[config.mk]
export PLATFORM = ihp-sg13g2
export DESIGN_NAME = effects_chain_sequencer
export DESIGN_NICKNAME = d
export VERILOG_FILES = /design/src/rtl/effects_chain_sequencer_pkg.sv /design/src/rtl/fx_stage_watchdog.sv /design/src/rtl/effects_chain_sequencer.sv
export SDC_FILE = /design/constraint.sdc
export NUM_CORES = 1
export LEC_CHECK = 0
export ABC_AREA = 0
export BUFFER_PORTS_ARGS = -buffer_cell sg13g2_buf_2
export CORE_MARGIN = 35
export CORE_UTILIZATION = 56
export CTS_BUF_LIST = sg13g2_buf_16
export DETAILED_ROUTE_END_ITERATION = 10
export MAX_ROUTING_LAYER = Metal4
export PLACE_DENSITY_LB_ADDON = 0.05
export SKIP_LAST_GASP = 1
export SYNTH_ARGS = -nofsm -noshare
export SYNTH_HDL_FRONTEND = slang
export SYNTH_SLANG_ARGS = --single-unit
[constraint.sdc]
create_clock -name clock -period 2.15 [get_ports clock]
set_clock_uncertainty 0.05 [all_clocks]
set_input_delay 0.3225 -clock clock [delete_from_list [all_inputs] [get_ports clock]]
set_output_delay 0.3225 -clock clock [all_outputs]
set_load 0.05 [all_outputs]
[src/rtl/effects_chain_sequencer_pkg.sv]
// Shared types and helpers for the effects chain sequencer: FSM states, default
// parameters, watchdog counter sizing and the saturating statistics increment.
package effects_chain_sequencer_pkg;

   typedef enum logic [1:0] {
      S_IDLE,
      S_LAUNCH,
      S_WAIT,
      S_OUTPUT
   } state_t;

   localparam int DEF_WIDTH      = 12;
   localparam int DEF_NUM_STAGES = 4;
   localparam int DEF_TIMEOUT    = 48;
   localparam int STAT_W         = 8;

   // Watchdog counter must be able to hold the value TIMEOUT itself.
   function automatic int timer_width(input int timeout);
      return $clog2(timeout + 1);
   endfunction

   function automatic logic [STAT_W-1:0] sat_inc(input logic [STAT_W-1:0] value,
                                                 input logic              inc);
      return (inc && (value != '1)) ? value + 1'b1 : value;
   endfunction

endpackage

[src/rtl/fx_stage_watchdog.sv]
// Per-stage wait timer: clear restarts the count, enable advances it while a
// stage is pending, and expired rises once TIMEOUT wait cycles have elapsed.
module fx_stage_watchdog
   import effects_chain_sequencer_pkg::*;
#(
   parameter int TIMEOUT = DEF_TIMEOUT
) (
   input  logic clock,
   input  logic reset,
   input  logic clear,
   input  logic enable,
   output logic expired
);

   localparam int CNT_W = timer_width(TIMEOUT);

   logic [CNT_W-1:0] count;

   // Clear loads 1 so that count equals the number of the current wait cycle.
   always_ff @(posedge clock) begin
      if (reset) begin
         count <= '0;
      end else if (clear) begin
         count <= CNT_W'(1);
      end else if (enable && !expired) begin
         count <= count + 1'b1;
      end
   end

   assign expired = (count >= CNT_W'(TIMEOUT));

endmodule

[src/rtl/effects_chain_sequencer.sv]
// Sequences one sample per ready strobe through NUM_STAGES start/done effect stages,
// with per-stage bypass, timeout skip and sticky error flags. Build option FX_SEQ_STATS_EN.
module effects_chain_sequencer
   import effects_chain_sequencer_pkg::*;
#(
   parameter int WIDTH      = DEF_WIDTH,
   parameter int NUM_STAGES = DEF_NUM_STAGES,
   parameter int TIMEOUT    = DEF_TIMEOUT
) (
   input  logic                        clock,
   input  logic                        reset,
   input  logic                        ready,
   input  logic [WIDTH-1:0]            sample_in,
   input  logic [NUM_STAGES-1:0]       bypass_mask,
   input  logic                        err_clear,
   output logic [NUM_STAGES-1:0]       stage_start,
   output logic [WIDTH-1:0]            stage_in,
   input  logic [NUM_STAGES*WIDTH-1:0] stage_out,
   input  logic [NUM_STAGES-1:0]       stage_done,
   output logic [WIDTH-1:0]            sample_out,
   output logic                        sample_valid,
   output logic                        busy,
   output logic                        overrun,
`ifdef FX_SEQ_STATS_EN
   output logic [STAT_W-1:0]           timeout_count,
   output logic [STAT_W-1:0]           drop_count,
`endif
   output logic                        timeout_err
);

   localparam int IDX_W = (NUM_STAGES > 1) ? $clog2(NUM_STAGES) : 1;
   localparam logic [IDX_W-1:0] LAST_IDX = IDX_W'(NUM_STAGES - 1);

   state_t            state;
   logic [IDX_W-1:0]  idx;
   logic [WIDTH-1:0]  acc;
   logic [NUM_STAGES-1:0] mask;

   logic expired;
   logic first_wait;
   logic done_hit;
   logic timeout_hit;
   logic drop_hit;
   logic advance;
   logic [WIDTH-1:0] next_acc;

   // The start pulse only exists in the first wait cycle, so it doubles as that marker.
   assign first_wait  = |stage_start;
   assign done_hit    = (state == S_WAIT) && !first_wait && stage_done[idx];
   assign timeout_hit = (state == S_WAIT) && expired && !done_hit;
   assign drop_hit    = ready && (state != S_IDLE);
   assign advance     = ((state == S_LAUNCH) && mask[idx]) || done_hit || timeout_hit;
   assign next_acc    = done_hit ? stage_out[int'(idx)*WIDTH +: WIDTH] : acc;
   assign busy        = (state != S_IDLE);

   fx_stage_watchdog #(.TIMEOUT(TIMEOUT)) u_watchdog (
      .clock   (clock),
      .reset   (reset),
      .clear   (state == S_LAUNCH),
      .enable  (state == S_WAIT),
      .expired (expired)
   );

   always_ff @(posedge clock) begin
      if (reset) begin
         state        <= S_IDLE;
         idx          <= '0;
         acc          <= '0;
         mask         <= '0;
         stage_start  <= '0;
         stage_in     <= '0;
         sample_out   <= '0;
         sample_valid <= 1'b0;
         overrun      <= 1'b0;
         timeout_err  <= 1'b0;
      end else begin
         // NOTE: pulse outputs default low here; later assignments in this block win.
         stage_start  <= '0;
         sample_valid <= 1'b0;
         overrun      <= (overrun & ~err_clear) | drop_hit;
         timeout_err  <= (timeout_err & ~err_clear) | timeout_hit;

         case (state)
            S_IDLE: begin
               if (ready) begin
                  acc   <= sample_in;
                  mask  <= bypass_mask;
                  idx   <= '0;
                  state <= S_LAUNCH;
               end
            end
            S_LAUNCH: begin
               if (!mask[idx]) begin
                  state       <= S_WAIT;
                  stage_start <= NUM_STAGES'(1) << idx;
                  stage_in    <= acc;
               end
            end
            S_WAIT:   acc   <= next_acc;
            S_OUTPUT: state <= S_IDLE;
            default:  state <= S_IDLE;
         endcase

         if (advance) begin
            if (idx == LAST_IDX) begin
               state        <= S_OUTPUT;
               sample_out   <= next_acc;
               sample_valid <= 1'b1;
            end else begin
               idx   <= idx + 1'b1;
               state <= S_LAUNCH;
            end
         end
      end
   end

`ifdef FX_SEQ_STATS_EN
   always_ff @(posedge clock) begin
      if (reset) begin
         timeout_count <= '0;
         drop_count    <= '0;
      end else begin
         timeout_count <= sat_inc(err_clear ? STAT_W'(0) : timeout_count, timeout_hit);
         drop_count    <= sat_inc(err_clear ? STAT_W'(0) : drop_count, drop_hit);
      end
   end
`endif

endmodule
# Word level (Yosys, flattened, before mapping)
# Cells that the tools add are included.
# totals
regBits	57
input_bits	72
out_inout_bits	32
word_cells	79
# op_classes
add_sub_neg	2
multipliers	1
magnitude_cmp	2
n_eq_ne	7
shifts	2
mux	19
bitwise	8
n_reduce_logical	26
# op_table
cell	n
48-bit by 7-bit variable part select with 12-bit output	1
12-bit two-way mux	2
12-bit one-hot mux with 2 select lines	1
2-bit two-way mux	8
2-bit AND reduction	4
1-bit logical AND	7
6-bit by 1-bit adder with 6-bit output (second input constant)	1
2-bit == test (second input constant)	3
6-bit >= comparator (second input constant)	1
3-bit != test (second input constant)	2
2-bit one-hot mux with 3 select lines	1
2-bit nonzero test	3
1-bit two-way mux	5
1-bit binary-select mux with 2-bit select	2
2-bit by 2-bit multiplier with 4-bit output (second input constant)	1
1-bit NOT	4
4-bit nonzero test	1
2-bit OR reduction	2
4-bit OR reduction	1
1-bit by 2-bit << shifter with 4-bit output (first input constant)	1
1-bit logical NOT	3
2-bit by 3-bit less-than comparator with 1-bit output (second input constant)	1
3-bit AND reduction	1
3-bit OR reduction	1
7 further kinds	10

# Logic depth before layout (Yosys ltp)
# Gate-level depths: netlist of the first run.
# logic_depth
word_depth	9
depth_mapped	9
depth_no_buf	5

# Modules after synthesis
# From an unflattened synthesis of the first run, not the netlist that was laid out.
# hier_totals
hier_cells	348
hier_area_um2	6018.3
# modules_own_cells
module	instances	cells_each	area_each_um2	seq_area_each_um2
effects_chain_sequencer	1	312	5425.0	2498.4
fx_stage_watchdog	1	36	593.3	293.9

# Least setup slack after synthesis of the first run
# OpenSTA, ideal clock, no wires.
# synth_timing
path_kind	input to register
start	in stage_done[3]
end	reg sample_out[0]
setup_time_ns	0.122
arrival_ns	1.072
required_time_ns	1.978
setup_slack_ns	0.905
cell_stages	8
n_path_buf	3
cell_sequence	mux4_1 nand3_1 buf_2 nand4_1 buf_8 nand3_1 buf_4 o21ai_1
# synth_via
elab_chain_cells	7
word_cells_on_any_way	9
classes_between	mux: 3; reduce/logical: 6
# synth_rtl
element	line	text
start, declared	effects_chain_sequencer.sv:19	input logic [NUM_STAGES-1:0] stage_done,
1-bit binary-select mux with 2-bit select *	effects_chain_sequencer.sv:49	assign done_hit = (state == S_WAIT) && !first_wait && stage_done[idx];
1-bit two-way mux (not written as such) *	effects_chain_sequencer.sv:49	
1-bit logical AND *	effects_chain_sequencer.sv:49	
1-bit logical NOT	effects_chain_sequencer.sv:50	assign timeout_hit = (state == S_WAIT) && expired && !done_hit;
1-bit logical AND	effects_chain_sequencer.sv:50	
1-bit logical OR	effects_chain_sequencer.sv:52	assign advance = ((state == S_LAUNCH) && mask[idx]) || done_hit || timeout_hit;
2-bit AND reduction (no source line)	n/a	
end signal, assigned	effects_chain_sequencer.sv:107	sample_out <= next_acc;
end, declared	effects_chain_sequencer.sv:20	output logic [WIDTH-1:0] sample_out,
# Mark *: on every way between the ends. The rest lies on a longest branch, timed or not. The select of a mux whose other input is x is not followed.
# A chain may end at the register's enable or synchronous reset.

# Worst setup path in the final report of the first run
# layout_timing
start	reg idx[0]
end	reg acc[6]
# layout_via
elab_chain_cells	5
word_cells_on_any_way	7
classes_between	mul: 1; shift: 1; mux: 4; reduce/logical: 1
# layout_rtl
element	line	text
start, declared	effects_chain_sequencer.sv:35	logic [IDX_W-1:0] idx;
start signal, assigned	effects_chain_sequencer.sv:110	idx <= idx + 1'b1;
branches (longest 3 deep; another with 2-bit by 2-bit multiplier with 4-bit output)	n/a	
12-bit two-way mux *	effects_chain_sequencer.sv:53	assign next_acc = done_hit ? stage_out[int'(idx)*WIDTH +: WIDTH] : acc;
12-bit one-hot mux with 2 select lines *	effects_chain_sequencer.sv:83	case (state)
end signal, assigned	effects_chain_sequencer.sv:86	acc <= sample_in;
end signal, assigned	effects_chain_sequencer.sv:99	S_WAIT: acc <= next_acc;
end, declared	effects_chain_sequencer.sv:36	logic [WIDTH-1:0] acc;
# Mark *: on every way between the ends. The select of a mux whose other input is x is not followed.

==> results of run 1 <==
## registers in the layout (all words and copies together), names as in the netlist
signal,cells
u_watchdog.count,6
sample_out,12
stage_in,12
timeout_err,1
idx,2
stage_start,4
sample_valid,1
state,2
mask,4
overrun,1
acc,12
## through the flow
stage / util (%) / cells / worst slack [ns]
after floorplan: - / 368 / 0.905
after global placement: 72.3 / 470 / 0.441
after detailed placement: 72.3 / 470 / 0.368
after CTS: 81.0 / 494 / 0.381
after global routing: 81.0 / 494 / 0.302
final: 81.0 / 494 / 0.385
## routing by layer
| metal | wire length, um | GRT usage [%] |
|---|---|---|
| Metal2 | 7530 | 17.2 |
| Metal3 | 6750 | 11.4 |
| Metal4 | 557 | 0.0461 |
| Metal5 | 0 | - |
## critical path: cells and delay by family, from the launching register on
family	cells	cell delay [ns]
compound gates	1	0.15
flops	1	0.22
buf+inv	2	0.71
mux	2	0.46
simple gates	1	0.05
## layout make-up
cell class / instances / area, um2
fillers: 372 / 1790
flip-flops and latches: 57 / 2790
inverters: 8 / 43.5
clock buffers: 17 / 771
multi-input cells: 220 / 2430
repair buffers: 128 / 1120
tie cells: 57 / 414
clock inverters: 7 / 38.1
## final timing paths
path / from / endpoint / slack, ns / cells past startpoint
worst min register to register: stage_in[9] / stage_in[9] / 0.24 / 2
worst max register to register: idx[0] / acc[6] / 0.38 / 6
worst min-delay path: reset / u_watchdog.count[0] / 0.21 / 2
worst max-delay path: idx[0] / acc[6] / 0.38 / 6
## power breakdown
| group | switching, mW | internal [mW] |
|---|---|---|
| sequential | 0.0221 | 1.50 |
| clock | 0.402 | 1.15 |
| combinational | 0.164 | 0.123 |
| total | 0.588 | 2.77 |
## cell families (layout without fill, tap and decap cells)
logic type,count (synthesis),count (layout),share of synthesized area (%)
other,1,57,0.131
AOI/OAI and AO/OA,73,73,12.7
buffers and inverters,34,160,5.61
xor gates and xnor gates,3,3,0.787
muxes,22,22,11.9
and+or+nand+nor,122,122,18.5
DFF,57,57,50.4
## placed cells by master (no fill, tap or decap)
| cell type | instances |
|---|---|
| buf_1 | 24 |
| mux2_1 | 9 |
| and4_1 | 2 |
| xnor2_1 | 1 |
| nand2_1 | 42 |
| nand2b_1 | 3 |
| a22oi_1 | 13 |
| nand3_1 | 7 |
| nor2b_2 | 1 |
| or2_1 | 3 |
| nand4_1 | 1 |
| buf_16 | 17 |
| tiehi | 57 |
| dfrbpq_1 | 57 |
| a221oi_1 | 3 |
| nor2b_1 | 14 |
| and2_1 | 9 |
| buf_2 | 104 |
| nor3_1 | 18 |
| xor2_1 | 2 |
| inv_1 | 15 |
| o21ai_1 | 21 |
| a21oi_1 | 36 |
| mux4_1 | 13 |
| nor2_1 | 18 |
| nor4_1 | 4 |
==> reports/qor.yml, run 1 <==
core_mm2: 0.00939
wl_per_cell_um: 30.0
syn-cell-area_mm2: 0.00554
drt_pass1_iterations: 4
netlist_instances: 312
via_per_inst: 5.65
grt_max_degree: 17
max_slew_margin_pct: 78.8
fp.dieH_um: 169
drtAntennaViolNets: 0
htree_levels: 4
hold_viol: 0
ctsResizeCount: 0
max_slew.worst_pin.slew_ns: 0.531
path_max_fanout: 8
die_w_um: 169
place_area_mm2: 0.00679
cts_setup_buffers: 0
violations: "fanout limit"
io_buffers: 103
yosys.area.top_type: "dfrbpq_1"
post-route-drc-count: 0
synth_area_leaders: "dfrbpq_1 (50%), mux4_1 (8.9%), a21oi_1 (5.9%)"
fin_crit_sh_pct: 82.1
grt_pass1_vias: 2943
fmax_mhz: 566
antenna_found_initial: 0
drv_fanout: 1
cts-hold-fix-buffers: 0
cts_buffers: 17
rsz0062_at_grt: "no"
antenna_cells: 0
cp_slowest_cell: "buf_1"
clock_latency_ns: 0.21
ys.flop_type: "dfrbpq_1"
critPathArrivalTime_ns: 1.80
yosys_warnings: 1
leakagePower_nw: 170
rows: 25
fin_setup_tns_ns: 0
hpwl_um: 12100
crit_type: "flip-flop to flip-flop"
worst_ep_required_time_ns: 2.19
ys_seq_area_share_pct: 50.4
die_area_mm2: 0.0287
hold_path_class: "input pin to flip-flop"
cp_cell_sequence: "buf_1, buf_1, mux4_1, mux2_1, a221oi_1, nor2_1"
fin_hold_ws_ns: 0.214
max-vdd-ir-drop_uv: 3370
status: "complete, but fails checks"
crit_path_frequent_cell: "buf_1"
fin_area_mm2: 0.00760
syn2layout_area_growth_pct: 37.3
synth_commonest_cells: "dfrbpq_1 (57), nand2_1 (42), a21oi_1 (36), o21ai_1 (21)"
pin_count: 104
p_total_mw: 3.35
start_kind: "flip-flop"
drt_iter0_drc: 150
cts.sinks: 57
ys_types: 27
grt_pass1_wl_um: 21800
cts_tree: "built"
grt_overflow: 0
synth.avg_cell_area_um2: 17.7
cpPeakStageDelay_ns: 0.40
p_per_area_mw_per_mm2: 441
drt-total-wl_um: 14800
gp_congestion: 0.770
grt_usage_pct: 9.70
fin_crit_ns: 1.77
synth_top_area_share_pct: 50.4
critPathCaptureType: "flip-flop"
setup_viol: 0
synth_most_common_cell: "dfrbpq_1"
drv_slew: 0
drv_cap: 0
nets: 561
root_buffer: "buf_16"
vias: 2789
drive_gt1_share_pct: 24.7
n_tap_cell: 0
yosys_register_bits: 57
clk_pin_slew_worst_paths_ns: 0.02
clock_path_buffers: 2
start_util_pct: 59.0
Power figures use the tool's default switching activity.
==> run 2: changes to the inputs <==
CORE_UTILIZATION = 47   (was 56)
clock period = 1.5 ns   (was 2.15 ns; I/O delays follow)
==> run 2 against run 1 <==
Effect of this change: the flow still finishes with violations (fanout limit); critical path depth increased by 1; global-route usage down 0.93 points; sequential share of layout area fell by 0.81 points; hold slack worse by 0.075 ns; sequential power grew 43%; critical endpoint is now acc[1]; largest power group unchanged.
==> reports/qor.yml, run 2 (same netlist as run 1, synthesis figures left out) <==
fin_crit_sh_pct: 93.5  # +11 points
leakagePower_nw: 254  # +50%
grt_pass1_wl_um: 21600  # -0.69%
drtAntennaViolNets: 0  # unchanged
antenna_cells: 0  # unchanged
drv_slew: 0  # unchanged
hpwl_um: 12100  # about the same
clock_path_buffers: 2  # unchanged
fin_area_mm2: 0.00777  # +2.2%
drt_pass1_iterations: 4  # unchanged
fillers: 566  # +52%
gp_congestion: 0.753  # -2.1%
grt_overflow: 0  # unchanged
grt_pass1_vias: 2972  # +0.99%
drv_cap: 0  # unchanged
grt_usage_pct: 8.78  # -0.93 points
max_slew.worst_pin.slew_ns: 0.414  # -0.116 ns
hold_viol: 0  # unchanged
die_area_mm2: 0.0319  # +11%
place_area_mm2: 0.00695  # +2.4%
nets: 574  # +2.3%
timing.rr.start: "idx[0]"
die_w_um: 179  # +5.4%
drt-total-wl_um: 14800  # -0.47%
fmax_mhz: 713  # +26%
post-route-drc-count: 0  # unchanged
p_total_mw: 4.84  # +44%
htree_levels: 4  # unchanged
worst_slack_ns: 0.0982  # -0.287 ns
cts_setup_buffers: 0  # unchanged
drv_fanout: 1  # unchanged
start_util_pct: 50.0  # -9.0 points
status: "complete, but fails checks"
max-vdd-ir-drop_uv: 18000  # +430%
r2r_setup_slack_ns: 0.1  # -0.29 ns
start_kind: "flip-flop"
hold_path_class: "input pin to flip-flop"
pin_count: 104  # unchanged
cts_tree: "built"
worstHoldStart: "bypass_mask[1]"
syn2layout_area_growth_pct: 40.4
clk_pin_slew_worst_paths_ns: 0.02  # about the same
drive_gt1_share_pct: 26.6  # +1.9 points
setup_viol: 0  # unchanged
worst_ep_required_time_ns: 1.53  # -0.66 ns
cts.sinks: 57  # unchanged
violations: "fanout limit"
layout_common_cells: "buf_2 (110), dfrbpq_1 (57), tiehi (57), nand2_1 (42), a21oi_1 (36)"
crit_type: "flip-flop to flip-flop"
rows: 27  # +8.0%
drt_iter0_drc: 185  # +23%
max_slew_margin_pct: 83.5  # +4.6 points
path_max_fanout: 8  # unchanged
grt_max_degree: 17  # unchanged
fin_hold_ws_ns: 0.139  # -0.0753 ns
fin_crit_ns: 1.40  # -0.363 ns
fp.dieH_um: 179  # +5.4%
wl_per_cell_um: 29.1  # -3.0%
critPathArrivalTime_ns: 1.44  # -0.36 ns
core_mm2: 0.0111  # +18%
io_buffers: 103  # unchanged
top_regs: "acc: 12 flops, sample_out: 12 flops, stage_in: 12 flops"
via_per_inst: 5.51  # -2.3%
root_buffer: "buf_16"
rsz0062_at_grt: "yes"
post-place-ws_ns: 0.0911  # -0.277 ns
critPathCaptureType: "flip-flop"
vias: 2796  # +0.25%
antenna_found_initial: 0  # unchanged
fin_setup_tns_ns: 0  # unchanged
cts_buffers: 17  # unchanged
layout_commonest_cell: "buf_2"
startpoint: "idx[0]"
p_per_area_mw_per_mm2: 622  # +41%
n_tap_cell: 0  # unchanged
clock_latency_ns: 0.21  # about the same
-- run 2: cell count changes in the layout (fill, tap and decap cells not counted), sizes merged --
cell	delta
buf	+13
-- run 2: final timing paths --
| kind | to | cells past startpoint |
|---|---|---|
| worst max-delay path | acc[1] | 7 |
| worst min-delay path | mask[1] | 3 |
| worst max register to register | acc[1] | 7 |
| worst min register to register | sample_out[11] | 2 |
-- run 2: area by class of cell --
class                           count  area [um2]  share of cell area (%)
Tie cell                           57         414                    5.32
Clock inverter                      7        38.1                   0.490
Multi-Input combinational cell    220        2430                    31.3
Timing Repair Buffer              141        1280                    16.5
Clock buffer                       17         771                    9.92
Inverter                            8        43.5                   0.560
Sequential cell                    57        2790                    35.9
-- run 2: stage by stage --
| step | utilization, % | cells |
|---|---|---|
| CTS | 70.1 | 507 |
| global route | 70.2 | 507 |
| finish | 70.2 | 507 |
| detailed placement | 62.8 | 483 |
| floorplan | - | 368 |
| global placement | 62.8 | 483 |
-- run 2: report_power, final --
part           switching (mW)  internal, mW  total, mW
Combinational           0.240         0.199      0.439
Clock                   0.576          1.64       2.22
Sequential             0.0313          2.14       2.18
Total                   0.848          3.99       4.84
-- run 2: worst max-delay path, cell delays in order (launching register included) --
cell	delay (ns)
dfrbpq_1	0.20
buf_1	0.16
buf_4	0.19
buf_1	0.15
mux4_1	0.26
nor2b_1	0.09
o21ai_1	0.11
a21oi_1	0.08
-- run 2: what timing repair did --
action | 4_1_cts | 5_1_grt
hold buffers | 0 | 0
endpoints found under the setup margin | 0 | 16
resized for setup | 0 | 2
-- run 2: per-layer routing --
layer | vias to the layer above | wire length, um | GRT usage (%) | share of wire (%)
Metal3 | 52 | 6720 | 10.1 | 46
Metal2 | 1252 | 7830 | 15.9 | 53
Metal1 | 1492 | - | - | -
Metal5 | - | 0 | - | 0
Metal4 | 0 | 208 | 0 | 1.4
==> run 3: changes to the inputs <==
REMOVE_ABC_BUFFERS = 1   (was not set)
==> run 3 against run 2 <==
Effect of this change: the flow still finishes with violations (fanout limit); fmax is 0.21% higher; global-route usage is 0.15 points lower; clock power hardly changed; sequential power hardly changed; via count hardly changed; first-iteration DRC count is 29% lower; critical path type unchanged; highest routed layer unchanged.
==> reports/qor.yml, run 3 (same netlist as run 1, synthesis figures left out) <==
status: "complete, but fails checks"
violations: "fanout limit"
fmax_mhz: 715  # +0.21%
cts_tree: "built"
fin_area_mm2: 0.00775  # -0.30%
layout_common_cells: "buf_2 (111), dfrbpq_1 (57), tiehi (57), nand2_1 (42), a21oi_1 (36)"
drv_fanout: 1  # unchanged
grt_overflow: 0  # unchanged
path_max_fanout: 6  # -2
p_total_mw: 4.82  # -0.30%
fin_crit_ns: 1.40  # -0.00296 ns
antenna_cells: 0  # unchanged
setup_viol: 0  # unchanged
pin_count: 104  # unchanged
clock_latency_ns: 0.21  # about the same
metal4_length_um: 367  # +76%
critPathArrivalTime_ns: 1.42  # -0.02 ns
max_slew.worst_pin.slew_ns: 0.289  # -0.125 ns
drt-total-wl_um: 14900  # +0.81%
via_per_inst: 5.47  # -0.82%
layout_commonest_cell: "buf_2"
syn2layout_area_growth_pct: 40.0
grt_max_degree: 17  # unchanged
fin_crit_sh_pct: 93.3  # -0.20 points
io_buffers: 103  # unchanged
place_area_mm2: 0.00691  # -0.68%
nets: 578  # +0.70%
r2r_setup_slack_ns: 0.10  # about the same
fp.dieH_um: 179  # unchanged
crit_type: "flip-flop to flip-flop"
drt_iter0_drc: 131  # -29%
max_slew_margin_pct: 88.5  # +5.0 points
start_util_pct: 50.0  # unchanged
post-route-drc-count: 0  # unchanged
p_per_area_mw_per_mm2: 622  # about the same
start_kind: "flip-flop"
drv_cap: 0  # unchanged
hpwl_um: 12300  # +1.6%
drv_slew: 0  # unchanged
fin_setup_tns_ns: 0  # unchanged
drt_pass1_iterations: 4  # unchanged
grt_pass1_wl_um: 21400  # -0.77%
die_w_um: 179  # unchanged
hold_viol: 0  # unchanged
n_tap_cell: 0  # unchanged
antenna_found_initial: 0  # unchanged
dr_wl_metal3_um: 7000  # +4.2%
die_area_mm2: 0.0319  # unchanged
cts_buffers: 17  # unchanged
gp_congestion: 0.702  # -6.8%
clock_path_buffers: 2  # unchanged
hold_path_class: "input pin to flip-flop"
drtAntennaViolNets: 0  # unchanged
final_util_pct: 70.0  # -0.21 points
worst_ep_required_time_ns: 1.52  # about the same
cts.sinks: 57  # unchanged
top_regs: "acc: 12 flops, sample_out: 12 flops, stage_in: 12 flops"
clk_pin_slew_worst_paths_ns: 0.02  # about the same
vias: 2795  # -0.036%
grt_usage_pct: 8.62  # -0.15 points
wl_per_cell_um: 29.1  # about the same
drive_gt1_share_pct: 25.6  # -0.99 points
leakagePower_nw: 260  # +2.5%
grt_pass1_vias: 2989  # +0.57%
max-vdd-ir-drop_uv: 8380  # -53%
htree_levels: 4  # unchanged
core_mm2: 0.0111  # unchanged
root_buffer: "buf_16"
cts-hold-fix-buffers: 0  # unchanged
rows: 27  # unchanged
wl_metal2_um: 7510  # -4.1%
critPathCaptureType: "flip-flop"
==> run 3: changes by cell type in the layout (fill, tap and decap cells not counted), sizes merged <==
cell and delta:
buf +4
==> run 3: where the power goes <==
group	internal (mW)	switching, mW
Sequential	2.14	0.0318
Combinational	0.188	0.238
Clock	1.64	0.573
==> run 3: area by class of cell <==
type / count / area, um2
flip-flops and latches: 57 / 2790
inverters: 8 / 43.5
clock buffers: 17 / 771
multi-input cells: 220 / 2430
clock inverters: 7 / 38.1
fillers: 538 / 3320
repair buffers: 145 / 1260
tie cells: 57 / 414
==> run 3: worst max-delay path: stages (launching register included) <==
cell and delay, ns:
dfrbpq_1 0.24, mux4_1 0.26, nand3_1 0.04, buf_4 0.10
buf_1 0.07, and4_1 0.17, buf_1 0.16, nor3_1 0.07
nor3_1 0.10
==> run 3: layer usage <==
metal,part of all wire (%),vias up,global-route usage (%)
Metal1,-,1500,-
Metal3,47,40,10.6
Metal4,2.5,0,0
Metal5,0,-,-
Metal2,50,1255,14.7
==> run 3: timing repair <==
| item | CTS | global route |
|---|---|---|
| setup buffers | 0 | 2 |
| resized for setup | 0 | 5 |
| endpoints found under the setup margin | 0 | 21 |
==> run 3: worst paths after layout <==
kind	startpoint	to	cells past startpoint
worst min register to register	stage_in[3]	stage_in[3]	2
worst max-delay path	idx[0]	sample_out[8]	8
worst min-delay path	bypass_mask[0]	mask[0]	3
worst max register to register	idx[0]	sample_out[8]	8
==> run 3: through the flow <==
step	setup WS (ns)	instances	hold slack (ns)
after floorplan	-0.771	342	0.221
after global placement	0.0864	485	0.231
after detailed placement	0.0201	485	0.236
after CTS	0.00435	509	0.128
after global routing	-0.00530	511	0.120
final	0.101	511	0.138
